## config.mk

```make
export PLATFORM = asap7
export DESIGN_NAME = dmem_arbiter
export DESIGN_NICKNAME = d
export VERILOG_FILES = /design/src/rtl/types_pkg.sv /design/src/rtl/dmem_arbiter_rr.sv /design/src/rtl/dmem_arbiter.sv
export SDC_FILE = /design/constraint.sdc
export NUM_CORES = 1
export LEC_CHECK = 0
export BUFFER_PORTS_ARGS = -buffer_cell BUFx3_ASAP7_75t_R
export CORE_MARGIN = 0.5
export CORE_UTILIZATION = 55
export CORNER = WC
export DETAILED_ROUTE_END_ITERATION = 10
export HOLD_SLACK_MARGIN = 2.0
export PLACE_DENSITY = 0.92
export SLEW_MARGIN = 10
export SYNTH_ARGS = -nofsm -noshare
export SYNTH_HDL_FRONTEND = slang
export SYNTH_SLANG_ARGS = --single-unit
```

## constraint.sdc

```tcl
# times in ps, capacitances in fF
create_clock -name clk -period 1365 [get_ports clk]
set_clock_uncertainty 10 [all_clocks]
set_input_delay 68.25 -clock clk [delete_from_list [all_inputs] [get_ports clk]]
set_output_delay 68.25 -clock clk [all_outputs]
set_load 5 [all_outputs]
```

## src/rtl/types_pkg.sv

```systemverilog
// Shared types for the data-memory arbiter: FSM states, request record and sizes.
package types_pkg;

  localparam int XLEN_DEFAULT = 32;
  localparam int ADDR_WIDTH_DEFAULT = 32;
  localparam int NUM_DMEM_REQ = 2;

  typedef logic [XLEN_DEFAULT-1:0] word_t;
  typedef logic [ADDR_WIDTH_DEFAULT-1:0] address_t;

  typedef enum logic [1:0] {
    DMEM_IDLE,
    DMEM_ACCESS,
    DMEM_WAIT,
    DMEM_RESP
  } dmem_arb_state_e;

  typedef struct packed {
    logic     we;
    address_t addr;
    word_t    wdata;
  } dmem_req_t;

endpackage

```

## src/rtl/dmem_arbiter_rr.sv

```systemverilog
// Two-way round-robin grant: one-hot grant from the valid bits, remembering the last winner.
module rr_grant2 (
  input  logic       clk,
  input  logic       reset,
  input  logic [1:0] reqValid,
  input  logic       update,
  output logic [1:0] grant,
  output logic       lastGrant
);

  // On a tie the requester that did not win last time goes first.
  always_comb begin
    grant = 2'b00;
    case (reqValid)
      2'b01:   grant = 2'b01;
      2'b10:   grant = 2'b10;
      2'b11:   grant = lastGrant ? 2'b01 : 2'b10;
      default: grant = 2'b00;
    endcase
  end

  // Starting at 1 lets requester 0 win the first tie after reset.
  always_ff @(posedge clk or posedge reset) begin
    if (reset) begin
      lastGrant <= 1'b1;
    end else if (update && (|grant)) begin
      lastGrant <= grant[1];
    end
  end

endmodule

```

## src/rtl/dmem_arbiter.sv

```systemverilog
// Serialises two cores' accesses onto one single-port data memory, round-robin on contention.
// Optional DMEM_ARB_STATS_EN adds saturating grant and conflict counters.
module dmem_arbiter
  import types_pkg::*;
#(
  parameter int XLEN        = XLEN_DEFAULT,
  parameter int ADDR_WIDTH  = ADDR_WIDTH_DEFAULT,
  parameter int MEM_LATENCY = 1
) (
  input  logic                       clk,
  input  logic                       reset,
  input  logic [1:0]                 req_valid,
  input  logic [1:0]                 req_we,
  input  logic [1:0][ADDR_WIDTH-1:0] req_addr,
  input  logic [1:0][XLEN-1:0]       req_wdata,
  output logic [1:0]                 req_ready,
  output logic [1:0]                 rsp_valid,
  output logic [1:0][XLEN-1:0]       rsp_rdata,
  output logic                       mem_en,
  output logic                       mem_we,
  output logic [ADDR_WIDTH-1:0]      mem_addr,
  output logic [XLEN-1:0]            mem_wdata,
  input  logic [XLEN-1:0]            mem_rdata
`ifdef DMEM_ARB_STATS_EN
  ,
  output logic [1:0][31:0]           grant_cnt,
  output logic [31:0]                conflict_cnt
`endif
);

  dmem_arb_state_e state, stateNext;
  dmem_req_t       reqReg, selReq;
  logic [3:0]      waitCnt;
  logic [1:0]      grant;
  logic            lastGrant;
  logic            accept;
  logic            selIdx;

  rr_grant2 uGrant (
    .clk       (clk),
    .reset     (reset),
    .reqValid  (req_valid),
    .update    (accept),
    .grant     (grant),
    .lastGrant (lastGrant)
  );

  assign accept    = (state == DMEM_IDLE) && (|req_valid);
  assign req_ready = (state == DMEM_IDLE) ? grant : 2'b00;
  assign mem_addr  = reqReg.addr;
  assign mem_wdata = reqReg.wdata;

  always_comb begin
    selIdx       = grant[1];
    selReq.we    = req_we[selIdx];
    selReq.addr  = req_addr[selIdx];
    selReq.wdata = req_wdata[selIdx];
  end

  always_comb begin
    stateNext = state;
    case (state)
      DMEM_IDLE:   if (|req_valid) stateNext = DMEM_ACCESS;
      DMEM_ACCESS: stateNext = DMEM_WAIT;
      DMEM_WAIT:   if (waitCnt == 4'd1) stateNext = DMEM_RESP;
      DMEM_RESP:   stateNext = DMEM_IDLE;
      default:     stateNext = DMEM_IDLE;
    endcase
  end

  always_ff @(posedge clk or posedge reset) begin
    if (reset) state <= DMEM_IDLE;
    else       state <= stateNext;
  end

  // mem_en is raised on the accept edge so the strobe lines up with the ACCESS cycle;
  // lastGrant already names the owner of the transaction after that edge.
  always_ff @(posedge clk or posedge reset) begin
    if (reset) begin
      reqReg    <= '0;
      mem_en    <= 1'b0;
      mem_we    <= 1'b0;
      waitCnt   <= 4'd0;
      rsp_valid <= 2'b00;
      rsp_rdata <= '0;
    end else begin
      rsp_valid <= 2'b00;
      case (state)
        DMEM_IDLE: begin
          if (accept) begin
            reqReg <= selReq;
            mem_en <= 1'b1;
            mem_we <= selReq.we;
          end
        end
        DMEM_ACCESS: begin
          mem_en  <= 1'b0;
          mem_we  <= 1'b0;
          waitCnt <= 4'(MEM_LATENCY);
        end
        DMEM_WAIT: begin
          waitCnt <= waitCnt - 4'd1;
          if (waitCnt == 4'd1) begin
            rsp_valid[lastGrant] <= 1'b1;
            if (!reqReg.we) rsp_rdata[lastGrant] <= mem_rdata;
          end
        end
        default: ;
      endcase
    end
  end

`ifdef DMEM_ARB_STATS_EN
  // A conflict is any cycle where a valid request is left waiting.
  always_ff @(posedge clk or posedge reset) begin
    if (reset) begin
      grant_cnt    <= '0;
      conflict_cnt <= '0;
    end else begin
      for (int i = 0; i < NUM_DMEM_REQ; i++) begin
        if (accept && grant[i] && (grant_cnt[i] != 32'hFFFF_FFFF))
          grant_cnt[i] <= grant_cnt[i] + 32'd1;
      end
      if ((|(req_valid & ~req_ready)) && (conflict_cnt != 32'hFFFF_FFFF))
        conflict_cnt <= conflict_cnt + 32'd1;
    end
  end
`endif

endmodule

```

==> results of run 1 <==
-- per-stage QoR --
stage               setup WS, ps  cells  cell area [sq um]   power, W  utilization, %
floorplan                  435.9    903              111.9  0.0004712               -
detailed placement         706.2   1198              132.5  0.0005421           69.62
finish                     631.5   1429              152.9  0.0006778           80.30
CTS                        631.6   1427              152.5  0.0006677           80.10
global placement           714.9   1198              132.5  0.0005377           69.62
global route               601.1   1429              152.9  0.0006946           80.30
-- power groups by stage --
stage	Clock (W)	Combinational [W]	Sequential (W)
2_1_floorplan	0	0.000276	0.000195
3_3_place_gp	0	0.000341	0.000197
3_5_place_dp	0	0.000345	0.000198
4_1_cts	0.0000905	0.000382	0.000196
5_1_grt	0.0000940	0.000402	0.000199
6_report	0.0000904	0.000390	0.000197
-- registers in the layout, summed over array words and instances (netlist names) --
| name | cells |
|---|---|
| rsp_rdata | 64 |
| mem_addr | 32 |
| mem_wdata | 32 |
| waitCnt | 4 |
| rsp_valid | 2 |
| state | 2 |
| mem_en | 1 |
| mem_we | 1 |
| reqReg | 1 |
| uGrant.lastGrant | 1 |
-- final cells by class --
type,count,area [sq um]
clock inverters,13,1.939
fillers,767,37.50
inverters,142,6.255
flip-flops and latches,140,53.07
multi-input cells,368,37.38
clock buffers,19,3.645
tie cells,140,6.124
repair buffers,505,41.47
well taps,102,2.974
-- metal layers --
metal  vias to the layer above  part of all wire, %
M1                        3330                    -
M2                        4762                   28
M3                         933                   52
M4                         239                   13
M5                           0                  7.1
M6                           0                    0
M7                           -                    0
-- kinds of logic (layout without fill, tap and decap cells) --
group / Yosys count / after routing
buffers and inverters: 255 / 679
AO/OA/AOI/OAI: 209 / 209
AND/OR/NAND/NOR: 157 / 157
flip-flops: 140 / 140
XOR/XNOR: 2 / 2
other: 1 / 140
-- repair_timing --
item	4_1_cts	5_1_grt
endpoints found under the hold margin	188	0
setup buffers	0	0
hold buffers	197	0
-- final timing paths --
path / start / depth (start not counted) / end / slack, ps
hold / removal: reset / 3 / reqReg[64] / 7
hold reg to reg: mem_en / 1 / mem_en / 75
setup reg to reg: state[0] / 6 / mem_addr[18] / 661
max in group asynchronous: reset / 4 / mem_addr[0] / 1092
setup / recovery: uGrant.lastGrant / 5 / req_ready[0] / 632
min in group clk: req_valid[1] / 4 / uGrant.lastGrant / 17
-- cells in the final DEF (no fill, tap or decap), types with 17 or more instances in the layout --
cell type | Yosys | final
INVx1 | 142 | 141
TIEHIx1 | 1 | 140
BUFx3 | 5 | 300
BUFx2 | 97 | 203
AO21x1 | 71 | 71
BUFx10 | 0 | 17
DFFASRHQNx1 | 140 | 140
NAND2x1 | 40 | 40
OA22x2 | 64 | 64
OA21x2 | 68 | 68
OR3x1 | 33 | 33
AND2x2 | 71 | 71
-- critical path, delay by kind of cell (launching register included) --
| kind | cells | cell delay [ps] |
|---|---|---|
| buffers and inverters | 3 | 272 |
| and+or+nand+nor | 1 | 63 |
| DFF | 1 | 85 |
| AOI/OAI and AO/OA | 1 | 97 |
==> impl_metrics.yaml, run 1 <==
sta:
  tns_ps: 0
  slew_headroom_pct: 12.53
  fmax_mhz: 1363
  hold_slack_ps: 6.964
  hold_viol: 0
  period_share_pct: 53.73
  worst_slew_pin_slew_ps: 279.9
  post-route-min-period_ps: 733.5
  setup-violations-final: 0
  drv_slew: 0
  rsz0062_at_grt: "no"
route:
  remaining_drc_errors: 0
  firstDrtPassIters: 4
  drtIter0Drc: 232
  dr_total_vias: 9264
  avgViaCountPerCell: 6.483
  wl_m3_mm: 1.482
  wl_m2_microns: 806
  final_antenna_net_count: 0
  routed_wl_mm: 2.860
  m4_wirelength_microns: 367
  routedWlPerCell_microns: 2.001
critical_path:
  cp_slowest_cell: "BUFx3"
  critPathMaxStageDelay_ps: 130
  critPathKind: "reg -> out"
  cp_max_fo: 59
  worst_path_most_repeated_cell: "BUFx3"
  worst_setup_path_start_kind: "flop"
  arrival_ps: 655
  cp_cell_sequence: "BUFx2 -> OAI21x1 -> BUFx3 -> AND2x2 -> BUFx3"
  cp_data_required_time_ps: 1287
  end_kind: "output pin"
pwr:
  pwr-share-clk_pct: 13.3
  p_int_w: 0.0004071
  swShare_pct: 39.71
  vdd_ir_drop_max_v: 0.001625
  power_switching_w: 0.0002691
  power_frac_seq_pct: 29.1
  p_per_area_nw_per_um2: 4434
  leakage_nw: 1555
  p_comb_share_pct: 57.6
floorplan:
  dieArea_sq_um: 221.1
  die_w_microns: 14.87
  io_pins: 300
  coreArea_sq_um: 190.4
  die_h_microns: 14.87
  fp-row-count: 51
  start_util_pct: 55.58
placed_design:
  portBuffers: 299
  routabilityCongestion: 0.5776
  hpwlAfterDp_mm: 1.722
global_route:
  grtUsageTotal_pct: 15.64
  top_usage_layer: "M3"
  grtUsagem4_pct: 4.146
  use_m2_pct: 31.84
  grt_max_degree: 83
  grt_pass1_vias: 8941
  grt_pass1_wl_mm: 4.431
  grt-ovfl-total: 0
  use_m3_pct: 33.47
synthesis:
  synth_warnings: 1
  syn_avg_cell_area_sq_um: 0.1385
  ys.flop_type: "DFFASRHQNx1"
  ys_async_sr_fraction_pct: 100.0
  synth_top_area_share_pct: 50.17
  synthAdderAreaFrac_pct: 0
  postSynthCellCount: 764
  synth-seq-cells: 140
  yosys.area_share.simple_pct: 13.12
  synth.most_common_cell: "INVx1"
  synth_comb_area_leader: "compound AO/OA/AOI/OAI gates"
  synth_xor_xnor_area_share_pct: 0.3032
  netlist-cell-type-count: 25
  yosysTopAreaCell: "DFFASRHQNx1"
  synth_area_sq_um: 105.8
  synth-compound-area-share_pct: 21.91
  synth_common_cells: "142 x INVx1, 140 x DFFASRHQNx1, 97 x BUFx2, 71 x AND2x2, 71 x AO21x1"
  synth.area.top_cells: "DFFASRHQNx1 50%, OA22x2 8.8%, BUFx2 6.7%"
  synth_seq_area_share_pct: 50.17
finish:
  syn_to_final_growth_pct: 44.49
  antenna_cells: 0
  drive_above_1_share_pct: 56.52
  nets: 1480
clock_tree:
  cts_buffers: 17
  cts-root-buf: "BUFx4"
  clock_sinks: 140
  cts_max_level: 4
  cts.reportedPaths.clkPinSlew_ps: 23
  cts_tree: "done"
  insertion_delay_ps: 122
  cts_resized: 0
  cts_buffer_depth: 2
min_path:
  hold_class: "in -> async"
flow_run:
  maxCapViolCount: 0
status:
  status: "complete, no violations"
(Power assumes the default switching activity.)
==> inputs of run 2 (changes only) <==
CORE_UTILIZATION = 47   (was 55)
PLACE_DENSITY = 0.84   (was 0.92)
clock period = 640 ps   (was 1365 ps; I/O delays follow)
==> impl_metrics.yaml, run 2 (same netlist as run 1, synthesis figures left out) <==
sta:
  post-route-min-period_ps: 593.9
  slew_headroom_pct: 23.62
  worst_slew_pin_slew_ps: 244.4
  hold_viol: 0
  fmax_mhz: 1684
  setup-violations-final: 0
  period_share_pct: 92.80
  rsz0062_at_grt: "no"
  tns_ps: 0
  drv_slew: 0
min_path:
  hold_class: "in -> reg"
  holdCritStartpoint: "req_valid[1]"
  min_path_cells: 5
  hold_path_end: "mem_en"
route:
  drtIter0Drc: 216
  routed_wl_mm: 3.077
  remaining_drc_errors: 0
  m4_wirelength_microns: 308
  dr_total_vias: 10090
  final_antenna_net_count: 0
  avgViaCountPerCell: 6.252
  wl_m3_mm: 1.676
  firstDrtPassIters: 4
  wl_m2_microns: 890
  routedWlPerCell_microns: 1.908
global_route:
  grt_pass1_vias: 9088
  grtUsageTotal_pct: 12.92
  grt-ovfl-total: 0
  grt_max_degree: 79
  grt_pass1_wl_mm: 4.297
floorplan:
  start_util_pct: 47.63
  io_pins: 300
  coreArea_sq_um: 222.1
  dieArea_sq_um: 256.1
  die_h_microns: 16.00
  die_w_microns: 16.00
  fp-row-count: 55
critical_path:
  worst-r2r-setup-slack_ps: 99
  worst_setup_path_start_kind: "flop"
  worst_r2r_path_depth: 5
  arrival_ps: 552
  r2r-end: "mem_wdata[13]"
  r2r_start: "state[0]"
  critPathKind: "reg -> out"
  cp_data_required_time_ps: 598
  cp_max_fo: 28
  crit_start: "state[0]"
  end_kind: "output pin"
placed_design:
  portBuffers: 299
  routabilityCongestion: 0.5821
  placed_cells: 1212
  hpwlAfterDp_mm: 1.779
pwr:
  swShare_pct: 39.61
  p_per_area_nw_per_um2: 8935
  power_frac_seq_pct: 28.5
  vdd_ir_drop_max_v: 0.003457
  p_int_w: 0.0008926
  pwr-share-clk_pct: 12.8
  p_comb_share_pct: 58.7
  power_switching_w: 0.0005867
  leakage_nw: 1726
finish:
  layout_commonest_cell: "BUFx2"
  syn_to_final_growth_pct: 56.68
  largest_register_ff_count: 64
  finish.utilization_pct: 74.62
  drive_above_1_share_pct: 61.61
  most-common-layout-cells: "374 x BUFx2, 301 x BUFx3, 141 x INVx1, 140 x DFFASRHQNx1, 140 x TIEHIx1"
  nets: 1656
  antenna_cells: 0
  fin_cells: 1613
  top_register: "rsp_rdata"
clock_tree:
  insertion_delay_ps: 122
  cts-root-buf: "BUFx4"
  cts.reportedPaths.clkPinSlew_ps: 24
  cts_buffer_depth: 2
  cts_max_level: 4
  clock_sinks: 140
  cts_tree: "done"
  cts_buffers: 17
flow_run:
  maxCapViolCount: 0
status:
  status: "complete, no violations"
[run 2: cell count changes in the layout (fill, tap and decap cells not counted), sizes merged]
cell	delta
INV	+2
CKINVDC	-1
BUF	+175
[run 2: per-layer routing]
layer / part of all wire (%) / track usage (%) / vias to the layer above
M4: 10 / 3.347 / 260
M3: 54 / 27.92 / 887
M6: 0 / 0 / 0
M1: - / - / 3682
M7: 0 / 0 / -
M2: 29 / 26.58 / 5256
M5: 6.5 / 5.270 / 0
[run 2: repair_timing]
| action | CTS | global route |
|---|---|---|
| hold buffers | 251 | 118 |
| endpoints found under the hold margin | 208 | 71 |
| endpoints found under the setup margin | 0 | 0 |
| setup buffers | 0 | 0 |
| gates resized for setup | 0 | 0 |
[run 2: critical path, stage by stage (launching register included)]
cell and delay [ps]:
DFFASRHQNx1 156, AND2x2 76, AND2x2 88, AND2x2 63, BUFx3 37
[run 2: layout make-up]
class	instances	area, sq um
inverters	142	6.269
repair buffers	681	54.46
multi-input cells	368	37.38
flip-flops and latches	140	53.07
clock inverters	14	1.808
clock buffers	18	3.441
well taps	110	3.208
fillers	914	56.37
tie cells	140	6.124
[run 2: per-stage QoR]
stage | cell area [sq um] | setup WS [ps] | power (W) | hold slack (ps)
after floorplan | 111.9 | 171.2 | 0.001003 | 36.85
after global placement | 133.6 | 150.4 | 0.001150 | 61.44
after detailed placement | 133.6 | 143.3 | 0.001158 | 62.02
after CTS | 157.2 | 46.16 | 0.001437 | -40.58
after global routing | 165.8 | 23.78 | 0.001519 | 3.353
final | 165.8 | 46.09 | 0.001481 | 7.360
[run 2: power by group through the flow]
stage          Sequential [W]  Combinational (W)  Clock, W
6_report             0.000422           0.000870  0.000189
3_5_place_dp         0.000423           0.000735         0
2_1_floorplan        0.000414           0.000589         0
4_1_cts              0.000420           0.000828  0.000190
5_1_grt              0.000427           0.000895  0.000197
3_3_place_gp         0.000422           0.000728         0
[run 2: worst max path at each step]
stage | endpoint | cells past startpoint | slack (ps)
CTS | req_ready[0] | 4 | 46
floorplan | uGrant.lastGrant | 1 | 171
finish | req_ready[0] | 4 | 46
global route | req_ready[0] | 4 | 24
detailed placement | mem_wdata[22] | 4 | 143
global placement | mem_wdata[18] | 4 | 150
==> inputs of run 3 (changes only) <==
CORE_MARGIN = 1   (was 0.5)
MAX_ROUTING_LAYER = M5   (was unset)
==> impl_metrics.yaml, run 3 (same netlist as run 1, synthesis figures left out) <==
route:
  dr_total_vias: 10220
  avgViaCountPerCell: 6.248
  drtIter0Drc: 141
  routed_wl_mm: 3.270
  final_antenna_net_count: 0
  firstDrtPassIters: 4
  routedWlPerCell_microns: 2.000
  remaining_drc_errors: 0
floorplan:
  die_h_microns: 17.00
  die_w_microns: 17.00
  coreArea_sq_um: 222.1
  start_util_pct: 47.63
  fp-row-count: 55
  io_pins: 300
  dieArea_sq_um: 289.1
sta:
  post-route-min-period_ps: 548.3
  slew_headroom_pct: 21.31
  drv_slew: 0
  rsz0062_at_grt: "no"
  period_share_pct: 85.68
  tns_ps: 0
  fmax_mhz: 1824
  hold_viol: 0
  setup-violations-final: 0
  hold_slack_ps: 9.421
  worst_slew_pin_slew_ps: 251.8
critical_path:
  cp_slowest_cell: "DFFASRHQNx1"
  worst_r2r_path_depth: 6
  critPathTopFamily: "flip-flops"
  critPathMaxStageDelay_ps: 121
  path_buf_inv: 2
  end_kind: "output pin"
  arrival_ps: 506
  cp_max_fo: 57
  cp_data_required_time_ps: 598
  worst_setup_path_start_kind: "flop"
  r2r_start: "state[1]"
  worst-r2r-setup-slack_ps: 129
  r2r-end: "mem_addr[2]"
  critPathKind: "reg -> out"
  path_depth: 4
  cp_cell_sequence: "OAI21x1 -> BUFx6f -> AND2x2 -> BUFx3"
min_path:
  min_path_cells: 5
  holdCritStartpoint: "mem_rdata[9]"
  hold_class: "in -> reg"
  hold_path_end: "rsp_rdata[9]"
placed_design:
  placed_cells: 1211
  hpwlAfterDp_mm: 1.888
  portBuffers: 299
  routabilityCongestion: 0.6338
finish:
  drive_above_1_share_pct: 62.16
  regArea_sq_um: 53.07
  top_register: "rsp_rdata"
  layout_commonest_cell: "BUFx2"
  most-common-layout-cells: "399 x BUFx2, 299 x BUFx3, 141 x INVx1, 140 x DFFASRHQNx1, 140 x TIEHIx1"
  syn_to_final_growth_pct: 58.30
  largest_register_ff_count: 64
  antenna_cells: 0
  fin_cells: 1635
  nets: 1678
  multi_input_area_sq_um: 37.38
  fillers: 901
pwr:
  vdd_ir_drop_max_v: 0.003394
  power_frac_seq_pct: 28.0
  power.total_w: 0.001489
  power_switching_w: 0.0005911
  leakage_nw: 1747
  swShare_pct: 39.69
  pwr-share-clk_pct: 13.0
  p_comb_share_pct: 59.0
  p_per_area_nw_per_um2: 8894
  p_int_w: 0.0008966
clock_tree:
  cts.reportedPaths.clkPinSlew_ps: 24
  cts_resized: 0
  cts_buffer_depth: 2
  cts_tree: "done"
  cts_buffers: 17
  insertion_delay_ps: 125
  clock_sinks: 140
  cts_max_level: 4
  cts-root-buf: "BUFx4"
global_route:
  grtUsageTotal_pct: 15.79
  grt-ovfl-total: 0
  grt_pass1_wl_mm: 4.432
  grt_pass1_vias: 8964
  grt_max_degree: 79
flow_run:
  maxCapViolCount: 0
status:
  status: "complete, no violations"
-- run 3: cell types whose count changed in the layout (fill, tap and decap cells not counted), sizes merged --
| cell | delta |
|---|---|
| INV | -1 |
| BUF | +23 |
-- run 3: layout make-up --
class	instances	area share (%)
Timing Repair Buffer	703	33.45
Sequential cell	140	31.69
Multi-Input combinational cell	368	22.32
Inverter	142	3.744
Tie cell	140	3.657
Clock buffer	19	2.159
Tap cell	110	1.915
Clock inverter	13	1.062
-- run 3: how the worst max path moves through the flow --
stage	to	slack [ps]	start
floorplan	uGrant.lastGrant	171	reset
global placement	mem_addr[0]	174	state[1]
detailed placement	mem_wdata[26]	168	state[1]
CTS	req_ready[0]	102	uGrant.lastGrant
global route	req_ready[0]	75	uGrant.lastGrant
finish	req_ready[0]	92	uGrant.lastGrant
-- run 3: worst min-delay path: cells and delay by family --
family / cells / cell delay, ps
buffers and inverters: 4 / 102
AOI/OAI and AO/OA: 1 / 35
-- run 3: per-layer routing --
layer | part of all wire [%] | GRT usage (%) | wire length (microns) | vias up
M7 | 0 | - | 0 | -
M6 | 0 | - | 0 | 0
M5 | 7.5 | 6.382 | 245 | 0
M4 | 11 | 4.015 | 371 | 236
M3 | 52 | 24.72 | 1711 | 913
M2 | 29 | 24.53 | 942 | 5341
M1 | - | - | - | 3726
-- run 3: what timing repair did --
action,in CTS,in global routing
hold buffers,250,142
setup buffers,0,0
endpoints found under the hold margin,208,94
-- run 3: power groups by stage --
stage                     sequential, W  clock [W]  combinational, W
after global placement         0.000418          0          0.000734
after global routing           0.000422   0.000201          0.000906
after CTS                      0.000415   0.000194          0.000832
after detailed placement       0.000420          0          0.000739
final                          0.000417   0.000194          0.000878
after floorplan                0.000414          0          0.000589
-- run 3: per-stage QoR --
stage / setup WS (ps) / util [%] / area (sq um)
4_1_cts: 101.7 / 70.73 / 157.1
5_1_grt: 74.59 / 75.39 / 167.5
3_3_place_gp: 174.2 / 60.10 / 133.5
3_5_place_dp: 167.6 / 60.10 / 133.5
2_1_floorplan: 171.2 / - / 111.9
6_report: 91.66 / 75.39 / 167.5
